[src/rtl/pipeline_fetch_unit.sv]
// ---------------------------------------------------------------------------
// pipeline_fetch_unit
//
// Instruction fetch front end for the 4-stage pipeline_processor datapath.
// Holds the instruction memory, the program counter and a small prefetch
// FIFO, and hands {pc, instruction} pairs to decode over valid/ready.
// Execute may redirect the fetch stream, which discards every prefetched
// entry and restarts fetching at the new PC.
//
// Optional feature macro: FETCH_HALT_DETECT_EN
//   defined   : a fetched opcode 4'b1111 stops fetching (RUN -> HALT).
//   undefined : opcode 4'b1111 is an ordinary instruction; HALT is never
//               entered and `halted` is tied low.
//
// Parameters
//   DEPTH    prefetch FIFO entries (power of two, 2..8)
//   PC_W     PC width; instruction memory holds 2**PC_W words
//   INSTR_W  instruction width; opcode is bits [INSTR_W-1 -: 4]
//
// Ports
//   clk             rising-edge clock
//   reset           asynchronous active-low reset
//   start           one-cycle pulse, IDLE -> RUN, fetch begins at PC 0
//   prog_we         instruction memory write enable (IDLE/HALT only)
//   prog_addr       instruction memory write address
//   prog_data       instruction memory write data
//   redirect_valid  flush prefetched entries and continue at redirect_pc
//   redirect_pc     redirect target PC
//   out_valid       FIFO head holds a valid instruction
//   out_ready       decode accepts the head this cycle
//   out_instr       instruction at the FIFO head (0 when empty)
//   out_pc          PC of the FIFO head (0 when empty)
//   busy            state is RUN
//   halted          state is HALT
// ---------------------------------------------------------------------------
module pipeline_fetch_unit #(
  parameter int DEPTH   = 4,
  parameter int PC_W    = 4,
  parameter int INSTR_W = 16
) (
  input  logic               clk,
  input  logic               reset,
  input  logic               start,
  input  logic               prog_we,
  input  logic [PC_W-1:0]    prog_addr,
  input  logic [INSTR_W-1:0] prog_data,
  input  logic               redirect_valid,
  input  logic [PC_W-1:0]    redirect_pc,
  output logic               out_valid,
  input  logic               out_ready,
  output logic [INSTR_W-1:0] out_instr,
  output logic [PC_W-1:0]    out_pc,
  output logic               busy,
  output logic               halted
);

  localparam int PTR_W     = $clog2(DEPTH);
  localparam int CNT_W     = PTR_W + 1;
  localparam int MEM_WORDS = 1 << PC_W;

  localparam logic [CNT_W-1:0] DEPTH_CNT = CNT_W'(DEPTH);

  localparam logic [1:0] ST_IDLE = 2'd0;
  localparam logic [1:0] ST_RUN  = 2'd1;
  localparam logic [1:0] ST_HALT = 2'd2;

`ifdef FETCH_HALT_DETECT_EN
  localparam logic [3:0] OPC_HALT = 4'b1111;
`endif

  // Control state
  logic [1:0]       state_q,  state_d;
  logic [PC_W-1:0]  pc_q,     pc_d;
  logic [CNT_W-1:0] count_q,  count_d;
  logic [PTR_W-1:0] rd_ptr_q, rd_ptr_d;
  logic [PTR_W-1:0] wr_ptr_q, wr_ptr_d;

  // Storage: instruction memory and FIFO payload are never reset; the
  // FIFO count alone decides which payload slots are meaningful.
  logic [INSTR_W-1:0] imem_q       [MEM_WORDS];
  logic [INSTR_W-1:0] fifo_instr_q [DEPTH];
  logic [PC_W-1:0]    fifo_pc_q    [DEPTH];

  logic               redirect_en;
  logic               pop;
  logic               push;
  logic               fetch_ok;
  logic               halt_hit;
  logic               imem_we;
  logic [INSTR_W-1:0] fetch_instr;

  // -------------------------------------------------------------------------
  // Handshake and fetch decisions
  // -------------------------------------------------------------------------
  always_comb begin
    // A redirect only means something once fetching has been started.
    redirect_en = redirect_valid && (state_q != ST_IDLE);
    pop         = out_valid && out_ready;
    // A full FIFO may still accept a word when the head leaves this cycle.
    fetch_ok    = (count_q < DEPTH_CNT) || pop;
    push        = (state_q == ST_RUN) && fetch_ok && !redirect_en;
    fetch_instr = imem_q[pc_q];
    imem_we     = prog_we && (state_q != ST_RUN);
`ifdef FETCH_HALT_DETECT_EN
    halt_hit    = push && (fetch_instr[INSTR_W-1 -: 4] == OPC_HALT);
`else
    halt_hit    = 1'b0;
`endif
  end

  // -------------------------------------------------------------------------
  // Next-state: FSM, PC, FIFO pointers and occupancy
  // -------------------------------------------------------------------------
  always_comb begin
    state_d  = state_q;
    pc_d     = pc_q;
    count_d  = count_q;
    rd_ptr_d = rd_ptr_q;
    wr_ptr_d = wr_ptr_q;

    case (state_q)
      ST_IDLE: begin
        if (start) begin
          state_d = ST_RUN;
          pc_d    = '0;
        end
      end
      ST_RUN: begin
        if (redirect_en) begin
          pc_d = redirect_pc;
        end else if (halt_hit) begin
          state_d = ST_HALT;
        end
      end
      ST_HALT: begin
        if (redirect_en) begin
          state_d = ST_RUN;
          pc_d    = redirect_pc;
        end
      end
      default: begin
        state_d = ST_IDLE;
      end
    endcase

    if (redirect_en) begin
      // Flush overrides any pop or push requested in the same cycle.
      count_d  = '0;
      rd_ptr_d = '0;
      wr_ptr_d = '0;
    end else begin
      if (push) begin
        // The halt instruction is still pushed and the PC moves past it.
        pc_d     = pc_q + PC_W'(1);
        wr_ptr_d = wr_ptr_q + PTR_W'(1);
      end
      if (pop) begin
        rd_ptr_d = rd_ptr_q + PTR_W'(1);
      end
      case ({push, pop})
        2'b10:   count_d = count_q + CNT_W'(1);
        2'b01:   count_d = count_q - CNT_W'(1);
        default: count_d = count_q;
      endcase
    end
  end

  // -------------------------------------------------------------------------
  // Control registers
  // -------------------------------------------------------------------------
  always_ff @(posedge clk or negedge reset) begin
    if (!reset) begin
      state_q  <= ST_IDLE;
      pc_q     <= '0;
      count_q  <= '0;
      rd_ptr_q <= '0;
      wr_ptr_q <= '0;
    end else begin
      state_q  <= state_d;
      pc_q     <= pc_d;
      count_q  <= count_d;
      rd_ptr_q <= rd_ptr_d;
      wr_ptr_q <= wr_ptr_d;
    end
  end

  // -------------------------------------------------------------------------
  // Instruction memory (program load only outside RUN)
  // -------------------------------------------------------------------------
  always_ff @(posedge clk) begin
    if (imem_we) begin
      imem_q[prog_addr] <= prog_data;
    end
  end

  // -------------------------------------------------------------------------
  // Prefetch FIFO payload
  // -------------------------------------------------------------------------
  always_ff @(posedge clk) begin
    if (push) begin
      fifo_instr_q[wr_ptr_q] <= fetch_instr;
      fifo_pc_q[wr_ptr_q]    <= pc_q;
    end
  end

  // -------------------------------------------------------------------------
  // Outputs
  // -------------------------------------------------------------------------
  always_comb begin
    out_valid = (count_q != '0);
    out_instr = out_valid ? fifo_instr_q[rd_ptr_q] : '0;
    out_pc    = out_valid ? fifo_pc_q[rd_ptr_q]    : '0;
    busy      = (state_q == ST_RUN);
`ifdef FETCH_HALT_DETECT_EN
    halted    = (state_q == ST_HALT);
`else
    halted    = 1'b0;
`endif
  end

endmodule

[config.mk]
export PLATFORM = ihp-sg13g2
export DESIGN_NAME = pipeline_fetch_unit
export DESIGN_NICKNAME = d
export VERILOG_FILES = /design/src/rtl/pipeline_fetch_unit.sv
export SDC_FILE = /design/constraint.sdc
export NUM_CORES = 1
export LEC_CHECK = 0
export ABC_AREA = 1
export BUFFER_PORTS_ARGS = -buffer_cell sg13g2_buf_2
export CAP_MARGIN = 15
export CORE_MARGIN = 22
export CORE_UTILIZATION = 55
export CTS_CLUSTER_DIAMETER = 100
export CTS_CLUSTER_SIZE = 6
export DETAILED_ROUTE_END_ITERATION = 8
export MAX_ROUTING_LAYER = Metal4
export PLACE_DENSITY = 0.88
export SETUP_SLACK_MARGIN = 0.5
export SYNTH_ARGS = -nofsm -noshare
export SYNTH_HDL_FRONTEND = slang
export SYNTH_SLANG_ARGS = --single-unit
[constraint.sdc]
create_clock -name clk -period 1 [get_ports clk]
set_input_delay 0.1 -clock clk [delete_from_list [all_inputs] [get_ports clk]]
set_output_delay 0.1 -clock clk [all_outputs]
set_load 0.02 [all_outputs]
==> results of run 1 <==
[flip-flops by register name, summed over array words and instances (netlist names)]
register,count
imem_q,256
fifo_instr_q,64
fifo_pc_q,16
pc_q,4
count_q,3
rd_ptr_q,2
wr_ptr_q,2
state_q,1
[timing repair]
item | 4_1_cts | 5_1_grt
resized for setup | 455 | 333
endpoints found under the setup margin | 369 | 370
hold buffers | 14 | 3
hold endpoints to repair | 21 | 6
pin swaps | 88 | 109
setup buffers | 75 | 71
[worst register-to-register path, stage by stage (launching register included)]
cell      delay [ns]
dfrbpq_2        0.26
nor2_2          0.09
buf_1           0.08
buf_2           0.08
buf_8           0.09
buf_2           0.09
buf_8           0.08
buf_8           0.07
nand2_2         0.04
nand3_1         0.16
nand3_1         0.12
nand2_2         0.18
nand2_2         0.07
nand2_1         0.06
[cell usage after synthesis (all sizes together)]
| cell | count | area (µm²) |
|---|---|---|
| nand2b | 133 | 1207 |
| nand2 | 570 | 4206 |
| buf | 147 | 1644 |
| a21oi | 125 | 1145 |
| nor2 | 37 | 272.2 |
| nand3b | 9 | 114.3 |
| nor2b | 5 | 45.36 |
| dfrbpq | 348 | 17050 |
| nor3 | 8 | 94.35 |
| inv | 78 | 477.2 |
| xnor2 | 2 | 29.03 |
| nand3 | 155 | 1406 |
| o21ai | 302 | 2740 |
| or2 | 1 | 9.072 |
| nand4 | 2 | 21.77 |
| a22oi | 8 | 86.79 |
| tielo | 1 | 7.258 |
| a221oi | 3 | 43.55 |
| tiehi | 1 | 7.258 |
| xor2 | 1 | 14.52 |
[logic make-up (layout without fill, tap and decap cells)]
| logic type | Yosys count | in the layout |
|---|---|---|
| buffers and inverters | 225 | 694 |
| AND/OR/NAND/NOR | 920 | 920 |
| AO/OA/AOI/OAI | 438 | 438 |
| XOR/XNOR | 3 | 3 |
| flip-flops | 348 | 348 |
| other | 2 | 337 |
[final timing paths]
check / slack, ns / endpoint / from / cells past startpoint
min reg2reg: 0.29 / imem_q[1][14] / imem_q[1][14] / 2
max: -0.60 / fifo_instr_q[1][3] / pc_q[0] / 13
max in group asynchronous: 0.47 / pc_q[3] / reset / 3
min: 0.03 / imem_q[1][14] / prog_data[14] / 3
min in group asynchronous: 0.28 / state_q[0] / reset / 2
max reg2reg: -0.60 / fifo_instr_q[1][3] / pc_q[0] / 13
[layout make-up]
| cell class | instances | area (µm²) |
|---|---|---|
| flip-flops and latches | 348 | 17060 |
| multi-input cells | 1361 | 12900 |
| repair buffers | 529 | 11870 |
| fillers | 1215 | 6742 |
| clock buffers | 87 | 3696 |
| tie cells | 337 | 2446 |
| inverters | 78 | 517.1 |
[metrics by stage]
| stage | setup TNS, ns | setup WS (ns) | total power (W) | std cells | area, µm² |
|---|---|---|---|---|---|
| floorplan | -0.04088 | -0.01331 | 0.02607 | 2271 | 33600 |
| global placement | -21.60 | -0.2149 | 0.02876 | 2490 | 36620 |
| detailed placement | -35.10 | -0.2473 | 0.02905 | 2490 | 36620 |
| global route | -147.26 | -0.6450 | 0.05311 | 2740 | 48490 |
| CTS | -53.37 | -0.3508 | 0.04807 | 2666 | 44870 |
| finish | -127.98 | -0.6018 | 0.05254 | 2740 | 48490 |
[power groups by stage]
stage / Clock [W] / Sequential [W] / Combinational (W)
6_report: 0.0177 / 0.0216 / 0.0133
5_1_grt: 0.0179 / 0.0217 / 0.0135
4_1_cts: 0.0167 / 0.0214 / 0.00993
3_5_place_dp: 0 / 0.0215 / 0.00759
3_3_place_gp: 0 / 0.0214 / 0.00736
2_1_floorplan: 0 / 0.0212 / 0.00483
[per-layer routing]
layer | share of wire | global-route usage | wire length [µm]
Metal2 | 0.42 | 0.4703 | 55010
Metal3 | 0.33 | 0.2102 | 43210
Metal5 | 0 | - | 0
Metal4 | 0.26 | 0.05729 | 34030
[cell usage in the layout (no fill, tap or decap), types with 4 or more instances in the layout]
cell / instances
nand2_2: 291
a21oi_2: 69
dfrbpq_1: 341
dlygate4sd3_1: 17
nor2_1: 20
buf_2: 90
tiehi: 336
inv_8: 4
inv_4: 6
o21ai_1: 302
nand2b_1: 130
buf_8: 178
dfrbpq_2: 7
a22oi_1: 8
buf_16: 203
nand3b_1: 9
nand3_1: 155
inv_1: 63
nand2_1: 279
nor2_2: 17
buf_1: 109
a21oi_1: 56
buf_4: 19
nor3_2: 7
inv_2: 5
==> flow_summary.json, run 1 <==
{
  "p_seq_frac": 0.412,
  "crit_path_end_kind": "register",
  "syn-cell-area_mm2": 0.03062,
  "nWellTaps": 0,
  "switching_share": 0.2689,
  "fmax_mhz": 624.3,
  "io_buffers": 51,
  "min_path_type": "in -> reg",
  "first_global_vias": 18150,
  "wl_per_cell_um": 48.26,
  "synth_compound_area_frac": 0.1311,
  "fin_crit_sh": 1.602,
  "violations": "fanout limit, setup timing",
  "grt_usage": 0.2430,
  "skew_ns": 0.01261,
  "grt_max_degree": 17,
  "synth_comb_area_leader": "simple AND/OR/NAND/NOR gates",
  "final.min_clock_period_ns": 1.602,
  "die_h_um": 279.9,
  "ios": 53,
  "clkTransAtPathRegs_ns": 0.03,
  "worstSetupPathType": "reg -> reg",
  "grt_pass1_wl_um": 153500,
  "dp.final_hpwl_um": 51480,
  "timing.final.ws_setup_ns": -0.6018,
  "cap_violations": 0,
  "syn2layout_area_growth_pct": 58.38,
  "chipWidth_um": 279.9,
  "clock_tree.buffer_depth": 3,
  "drv_fanout": 1,
  "synth_xor_area_frac": 0.001422,
  "drv_slew": 0,
  "coreArea_mm2": 0.05523,
  "cts_tree": "done",
  "maxSlewHeadroom": 0.8666,
  "yosysWarnings": 1,
  "worst_pin_slew_ns": 0.3345,
  "drc": 0,
  "synth_mux_area_frac": 0,
  "worst-path-buf-inv": 6,
  "hold_viol": 0,
  "rsz0062_at_grt": "true",
  "leakage_nw": 1069,
  "slowest_stage": "dfrbpq_2",
  "finalSetupViolCount": 369,
  "netlist_instances": 1936,
  "synth_simple_gate_area_share": 0.2409,
  "vias": 21190,
  "critPathMaxStageDelay_ns": 0.26,
  "critical_path_arrival_ns": 1.90,
  "start_kind": "register",
  "timing.hold.ws_ns": 0.02879,
  "cts_root_buf": "buf_8",
  "wirelength_um": 132200,
  "drive_gt1_frac": 0.3292,
  "utilization": 0.8779,
  "first_pass_iters": 5,
  "clk_latency_ns": 0.42,
  "crit_family": "simple AND/OR/NAND/NOR gates",
  "antenna_left": 0,
  "worst-path-max-fanout": 6,
  "status": "complete, but fails checks",
  "diodes": 0,
  "ys_ff_latch": 348,
  "cts.sink_count": 348,
  "clockPowerShare": 0.336,
  "ys_types": 31,
  "ys_seq_area_frac": 0.5568,
  "combPwrFrac": 0.252,
  "h-tree-depth": 4,
  "nets": 2760,
  "intPower_w": 0.03841,
  "initial_utilization": 0.5543,
  "cts-buffers-inserted": 75,
  "max-vdd-ir-drop_uv": 20900,
  "power_density_mw_per_mm2": 1084,
  "grt-ovfl-total": 0,
  "dieArea_mm2": 0.07837,
  "antenna_found_initial": 0,
  "rows": 62,
  "via_per_inst": 7.732,
  "crit_chain": "nor2_2, buf_1, buf_2, buf_8, buf_2, buf_8, buf_8, nand2_2, nand3_1, nand3_1, nand2_2, nand2_2, nand2_1",
  "power_switching_w": 0.01413,
  "place.gp.congestion": 0.5928,
  "syn_avg_cell_area_um2": 15.82,
  "drt_iter0_markers": 3066,
  "cp.required_ns": 1.30
}
No activity file was read; power rests on OpenSTA's default activity.
==> inputs of run 2 (changes only) <==
--- a/config.mk
+++ b/config.mk
@@ -7,14 +7,14 @@
 export LEC_CHECK = 0
 export ABC_AREA = 1
 export BUFFER_PORTS_ARGS = -buffer_cell sg13g2_buf_2
-export CAP_MARGIN = 15
 export CORE_MARGIN = 22
 export CORE_UTILIZATION = 55
 export CTS_CLUSTER_DIAMETER = 100
 export CTS_CLUSTER_SIZE = 6
 export DETAILED_ROUTE_END_ITERATION = 8
 export MAX_ROUTING_LAYER = Metal4
-export PLACE_DENSITY = 0.88
+export PLACE_DENSITY = 0.89
+export RECOVER_POWER = 25
 export SETUP_SLACK_MARGIN = 0.5
 export SYNTH_ARGS = -nofsm -noshare
 export SYNTH_HDL_FRONTEND = slang
==> run 2 against run 1 <==
  * The flow still finishes with violations (fanout limit, setup timing)
  * Die area stayed put
  * Critical path depth stayed put
  * Clock-buffer cell count stayed put
  * Sequential cell count stayed put
  * Combinational power is 11% higher
  * Cell count is 2.9% higher
  * Largest power group unchanged
  * Global-route usage is 2.3 points higher
  * Sequential power hardly changed
  * Critical endpoint is now fifo_instr_q[0][8]
  * Total power is 3.6% higher
==> flow_summary.json, run 2 (same netlist as run 1, synthesis figures left out) <==
{
  "drive_gt1_frac": 0.3335,
  "crit_start": "pc_q[0]",
  "violations": "fanout limit, setup timing",
  "power_switching_w": 0.01528,
  "skew_ns": 0.02234,
  "h-tree-depth": 4,
  "layout_common_cells": "dfrbpq_1, tiehi, o21ai_1, nand2_1, nand2_2",
  "cap_violations": 0,
  "grt-ovfl-total": 0,
  "grt_pass1_wl_um": 165000,
  "wl_metal3_um": 51560,
  "rows": 62,
  "clock_tree.buffer_depth": 3,
  "nets": 2839,
  "max-vdd-ir-drop_uv": 18160,
  "wl_per_cell_um": 54.40,
  "syn2layout_area_growth_pct": 65.01,
  "finalPower_w": 0.05443,
  "place.gp.congestion": 0.5871,
  "largest_register_ffs": 256,
  "hp-start": "redirect_pc[0]",
  "power_density_mw_per_mm2": 1077,
  "maxSlewHeadroom": 0.8458,
  "drt_iter0_markers": 3750,
  "final.min_clock_period_ns": 1.900,
  "grt_usage": 0.2664,
  "die_h_um": 279.9,
  "cts.sink_count": 348,
  "dp_slack_ns": -0.4555,
  "drc": 0,
  "finalSetupViolCount": 366,
  "clkTransAtPathRegs_ns": 0.03,
  "io_buffers": 51,
  "grt_max_degree": 17,
  "r2r-start": "pc_q[0]",
  "hold_viol": 0,
  "first_global_vias": 18810,
  "wirelength_um": 153400,
  "worstSetupPathType": "reg -> reg",
  "drv_fanout": 1,
  "chipWidth_um": 279.9,
  "crit_path_end_kind": "register",
  "r2r_end": "fifo_instr_q[0][8]",
  "initial_utilization": 0.5543,
  "worst_pin_slew_ns": 0.3867,
  "start_kind": "register",
  "switching_share": 0.2807,
  "top_register": "imem_q",
  "via_per_inst": 8.001,
  "reg2reg_depth": 13,
  "largestRegisters": "imem_q x256, fifo_instr_q x64, fifo_pc_q x16",
  "cp.required_ns": 1.29,
  "antenna_left": 0,
  "drv_slew": 0,
  "fin_setup_tns_ns": -121.40,
  "endpoint": "fifo_instr_q[0][8]",
  "clockPowerShare": 0.331,
  "fmax_mhz": 526.4,
  "status": "complete, but fails checks",
  "dieArea_mm2": 0.07837,
  "min_path_type": "in -> reg",
  "cts_tree": "done",
  "timing.final.ws_setup_ns": -0.8998,
  "coreArea_mm2": 0.05523,
  "intPower_w": 0.03915,
  "cts-buffers-inserted": 75,
  "leakage_nw": 1022,
  "worst-path-max-fanout": 4,
  "critical_path_arrival_ns": 2.19,
  "final_common_cell": "dfrbpq_1",
  "worst-r2r-setup-slack_ns": -0.90,
  "drt-metal2-wl_um": 57190,
  "antenna_found_initial": 0,
  "p_seq_frac": 0.399,
  "dp.final_hpwl_um": 53140,
  "ios": 53,
  "first_pass_iters": 9,
  "vias": 22560,
  "cts_root_buf": "buf_8",
  "clk_latency_ns": 0.42,
  "fin_crit_sh": 1.900,
  "dr_wl_metal4_um": 44660,
  "combPwrFrac": 0.271,
  "rsz0062_at_grt": "true",
  "nWellTaps": 0
}
run 2: cell count changes in the layout (fill, tap and decap cells not counted), sizes merged:
cell / change
dlygate4sd3: +5
buf: +74
antennanp: +1
run 2: worst min path at each step:
| stage | endpoint | slack [ns] | cells past startpoint |
|---|---|---|---|
| 4_1_cts | pc_q[0] | -0.02 | 3 |
| 5_1_grt | imem_q[9][4] | -0.02 | 4 |
| 6_report | pc_q[0] | 0.01 | 3 |
| 3_3_place_gp | state_q[0] | 0.27 | 2 |
| 2_1_floorplan | count_q[0] | 0.20 | 0 |
| 3_5_place_dp | imem_q[0][8] | 0.28 | 2 |
run 2: layer usage:
| layer | track usage | part of all wire |
|---|---|---|
| Metal2 | 0.4873 | 0.37 |
| Metal3 | 0.2322 | 0.34 |
| Metal4 | 0.08887 | 0.29 |
| Metal5 | - | 0 |
run 2: repair_timing:
action                                 4_1_cts  5_1_grt
endpoints found under the hold margin       41        3
pin swaps                                   94      144
gates resized for setup                    426      435
setup endpoints to repair                  369      370
setup buffers                               74      136
hold buffers                                19        3
run 2: final cells by class:
| cell class | instances | area, µm² |
|---|---|---|
| inverter | 78 | 547.9 |
| tie | 337 | 2446 |
| timing repair buffer | 608 | 13910 |
| fill | 959 | 4712 |
| antenna | 1 | 5.443 |
| sequential | 348 | 17060 |
| multi-input combinational | 1361 | 12860 |
| clock buffer | 87 | 3696 |
run 2: power groups by stage:
stage	registers (W)	logic, W	clock network, W
finish	0.0217	0.0147	0.0180
global route	0.0217	0.0148	0.0181
CTS	0.0214	0.0101	0.0168
detailed placement	0.0214	0.00773	0
global placement	0.0214	0.00742	0
floorplan	0.0212	0.00483	0
run 2: per-stage QoR:
step	area (µm²)	instances	hold WS [ns]	util
after detailed placement	36860	2500	0.2783	0.6673
after floorplan	33600	2271	0.1968	-
after global routing	50520	2819	-0.01902	0.9146
after CTS	44940	2680	-0.01659	0.8137
after global placement	36840	2498	0.2737	0.6670
final	50520	2820	0.01129	0.9147
run 2: worst max-delay path: stages, from the launching register on:
cell	delay, ns
dfrbpq_2	0.25
buf_8	0.10
nor2_2	0.05
buf_8	0.10
buf_8	0.08
buf_16	0.07
buf_16	0.08
buf_8	0.08
a21oi_2	0.19
nand3_1	0.25
nand3_1	0.18
nand2_2	0.19
nand2_2	0.07
nand2_2	0.06
==> inputs of run 3 (changes only) <==
--- a/config.mk
+++ b/config.mk
@@ -7,13 +7,13 @@
 export LEC_CHECK = 0
 export ABC_AREA = 1
 export BUFFER_PORTS_ARGS = -buffer_cell sg13g2_buf_2
-export CORE_MARGIN = 22
-export CORE_UTILIZATION = 55
+export CORE_UTILIZATION = 56
+export CTS_BUF_LIST = sg13g2_buf_8
 export CTS_CLUSTER_DIAMETER = 100
 export CTS_CLUSTER_SIZE = 6
 export DETAILED_ROUTE_END_ITERATION = 8
 export MAX_ROUTING_LAYER = Metal4
-export PLACE_DENSITY = 0.89
+export PLACE_DENSITY = 0.9
 export RECOVER_POWER = 25
 export SETUP_SLACK_MARGIN = 0.5
 export SYNTH_ARGS = -nofsm -noshare
==> run 3 against run 2 <==
  * The flow still finishes with violations (fanout limit, setup timing)
  * Maximum frequency is 8.6% higher
  * Clock-buffer cell count is 6 lower
  * Total power is 17% lower
  * Setup slack better by 0.15 ns
  * Sequential share of layout area is 2.7 points higher
  * Final area is 7.4% lower
  * Critical path depth is 1 lower
  * Critical path type unchanged
==> flow_summary.json, run 3 (same netlist as run 1, synthesis figures left out) <==
{
  "status": "complete, but fails checks",
  "violations": "fanout limit, setup timing",
  "rsz0062_at_grt": "true",
  "die_h_um": 268.8,
  "clkTransAtPathRegs_ns": 0.03,
  "antenna_left": 0,
  "largestRegisters": "imem_q x256, fifo_instr_q x64, fifo_pc_q x16",
  "n_fill_cell": 1221,
  "leakage_nw": 1036,
  "start_kind": "register",
  "cp_num_cells": 12,
  "drive_gt1_frac": 0.3321,
  "max-vdd-ir-drop_uv": 40460,
  "first_pass_iters": 8,
  "place.gp.congestion": 0.5928,
  "dp_slack_ns": -0.2886,
  "cap_violations": 0,
  "crit_chain": "buf_16, inv_16, buf_4, buf_8, buf_16, nand2b_1, nand3b_1, nand3_1, nand3_1, nand2_2, nand2_2, nand2_1",
  "wirelength_um": 130600,
  "crit_family": "simple AND/OR/NAND/NOR gates",
  "syn2layout_area_growth_pct": 52.73,
  "nets": 2763,
  "chipWidth_um": 268.8,
  "clock_tree.buffer_depth": 3,
  "grt_max_degree": 17,
  "final.min_clock_period_ns": 1.750,
  "drt_iter0_markers": 3203,
  "coreArea_mm2": 0.05379,
  "r2r_end": "fifo_instr_q[1][8]",
  "crit_start": "pc_q[0]",
  "wl_metal3_um": 44460,
  "endpoint": "fifo_instr_q[1][8]",
  "grt-ovfl-total": 0,
  "final_common_cell": "dfrbpq_1",
  "skew_ns": 0.01516,
  "drv_fanout": 1,
  "fin_crit_sh": 1.750,
  "dieArea_mm2": 0.07227,
  "cts-buffers-inserted": 75,
  "cts_tree": "done",
  "ios": 53,
  "largest_register_ffs": 256,
  "wl_per_cell_um": 47.63,
  "cp.required_ns": 1.22,
  "top_register": "imem_q",
  "worst-path-max-fanout": 8,
  "layout_common_cells": "dfrbpq_1, tiehi, nand2_2, o21ai_1, nand2_1",
  "worst-path-buf-inv": 5,
  "h-tree-depth": 4,
  "nWellTaps": 0,
  "cts.sink_count": 348,
  "worst-r2r-setup-slack_ns": -0.75,
  "grt_usage": 0.2567,
  "cts_root_buf": "buf_8",
  "multi_input_area_mm2": 0.01296,
  "timing.hold.ws_ns": 0.04817,
  "diodes": 0,
  "drt-metal2-wl_um": 53300,
  "power_density_mw_per_mm2": 970.6,
  "dr_wl_metal4_um": 32890,
  "crit_path_end_kind": "register",
  "reg2reg_depth": 12,
  "antenna_found_initial": 0,
  "fmax_mhz": 571.5,
  "vias": 21300,
  "worstSetupPathType": "reg -> reg",
  "slowest_stage": "nand3b_1",
  "finalSetupViolCount": 368,
  "r2r-start": "pc_q[0]",
  "hold_viol": 0,
  "regArea_mm2": 0.01706,
  "first_global_vias": 18180,
  "dp.final_hpwl_um": 52920,
  "rows": 61,
  "critPathMaxStageDelay_ns": 0.34,
  "drv_slew": 0,
  "drc": 0,
  "worst_pin_slew_ns": 0.3770,
  "timing.final.ws_setup_ns": -0.7499,
  "critical_path_arrival_ns": 1.97,
  "grt_pass1_wl_um": 151600,
  "via_per_inst": 7.766,
  "clk_latency_ns": 0.36,
  "initial_utilization": 0.5692,
  "min_path_type": "in -> reg",
  "io_buffers": 51,
  "maxSlewHeadroom": 0.8496
}
-- run 3: changes by cell type in the layout (fill, tap and decap cells not counted), sizes merged --
| cell | previous run | this run |
|---|---|---|
| inv | 78 | 84 |
| dlygate4sd3 | 22 | 4 |
| buf | 673 | 609 |
| antennanp | 1 | 0 |
-- run 3: final cells by class --
class | count | area share
Multi-Input combinational cell | 1361 | 0.2771
Clock buffer | 81 | 0.04086
Sequential cell | 348 | 0.3648
Inverter | 78 | 0.01172
Timing Repair Buffer | 532 | 0.2526
Clock inverter | 6 | 0.0006984
Tie cell | 337 | 0.05230
-- run 3: power breakdown --
| part | switching, W | internal [W] |
|---|---|---|
| registers | 0.000810 | 0.0208 |
| logic | 0.00737 | 0.00571 |
| clock network | 0.00476 | 0.00597 |
-- run 3: per-stage QoR --
step	cells	util	area [µm²]	TNS, ns	power, W
after floorplan	2271	-	33600	-0.04088	0.02607
after global placement	2499	0.6801	36580	-18.98	0.02870
after detailed placement	2500	0.6802	36590	-30.48	0.02906
after CTS	2665	0.8099	43570	-39.27	0.04109
after global routing	2743	0.8694	46760	-126.17	0.04593
final	2743	0.8694	46760	-106.57	0.04539
-- run 3: worst min-delay path by stage --
stage	from	depth (start not counted)	endpoint
floorplan	reset	0	count_q[0]
global placement	start	2	state_q[0]
detailed placement	imem_q[12][15]	2	imem_q[12][15]
CTS	prog_data[11]	3	imem_q[7][11]
global route	prog_data[0]	3	imem_q[1][0]
finish	prog_data[0]	3	imem_q[5][0]
-- run 3: timing repair --
action | CTS | global route
resized for setup | 494 | 295
endpoints found under the setup margin | 369 | 370
endpoints found under the hold margin | 7 | 0
setup buffers | 74 | 78
hold buffers | 4 | 0
pin swaps | 115 | 121
-- run 3: routing by layer --
layer | GRT usage | part of all wire | vias up
Metal5 | - | 0 | -
Metal4 | 0.07455 | 0.25 | 0
Metal1 | - | - | 7914
Metal3 | 0.2220 | 0.34 | 3335
Metal2 | 0.4829 | 0.41 | 10050
-- run 3: worst min-delay path, cell delays in order --
cell,delay (ns)
buf_2,0.06
inv_1,0.11
o21ai_1,0.09
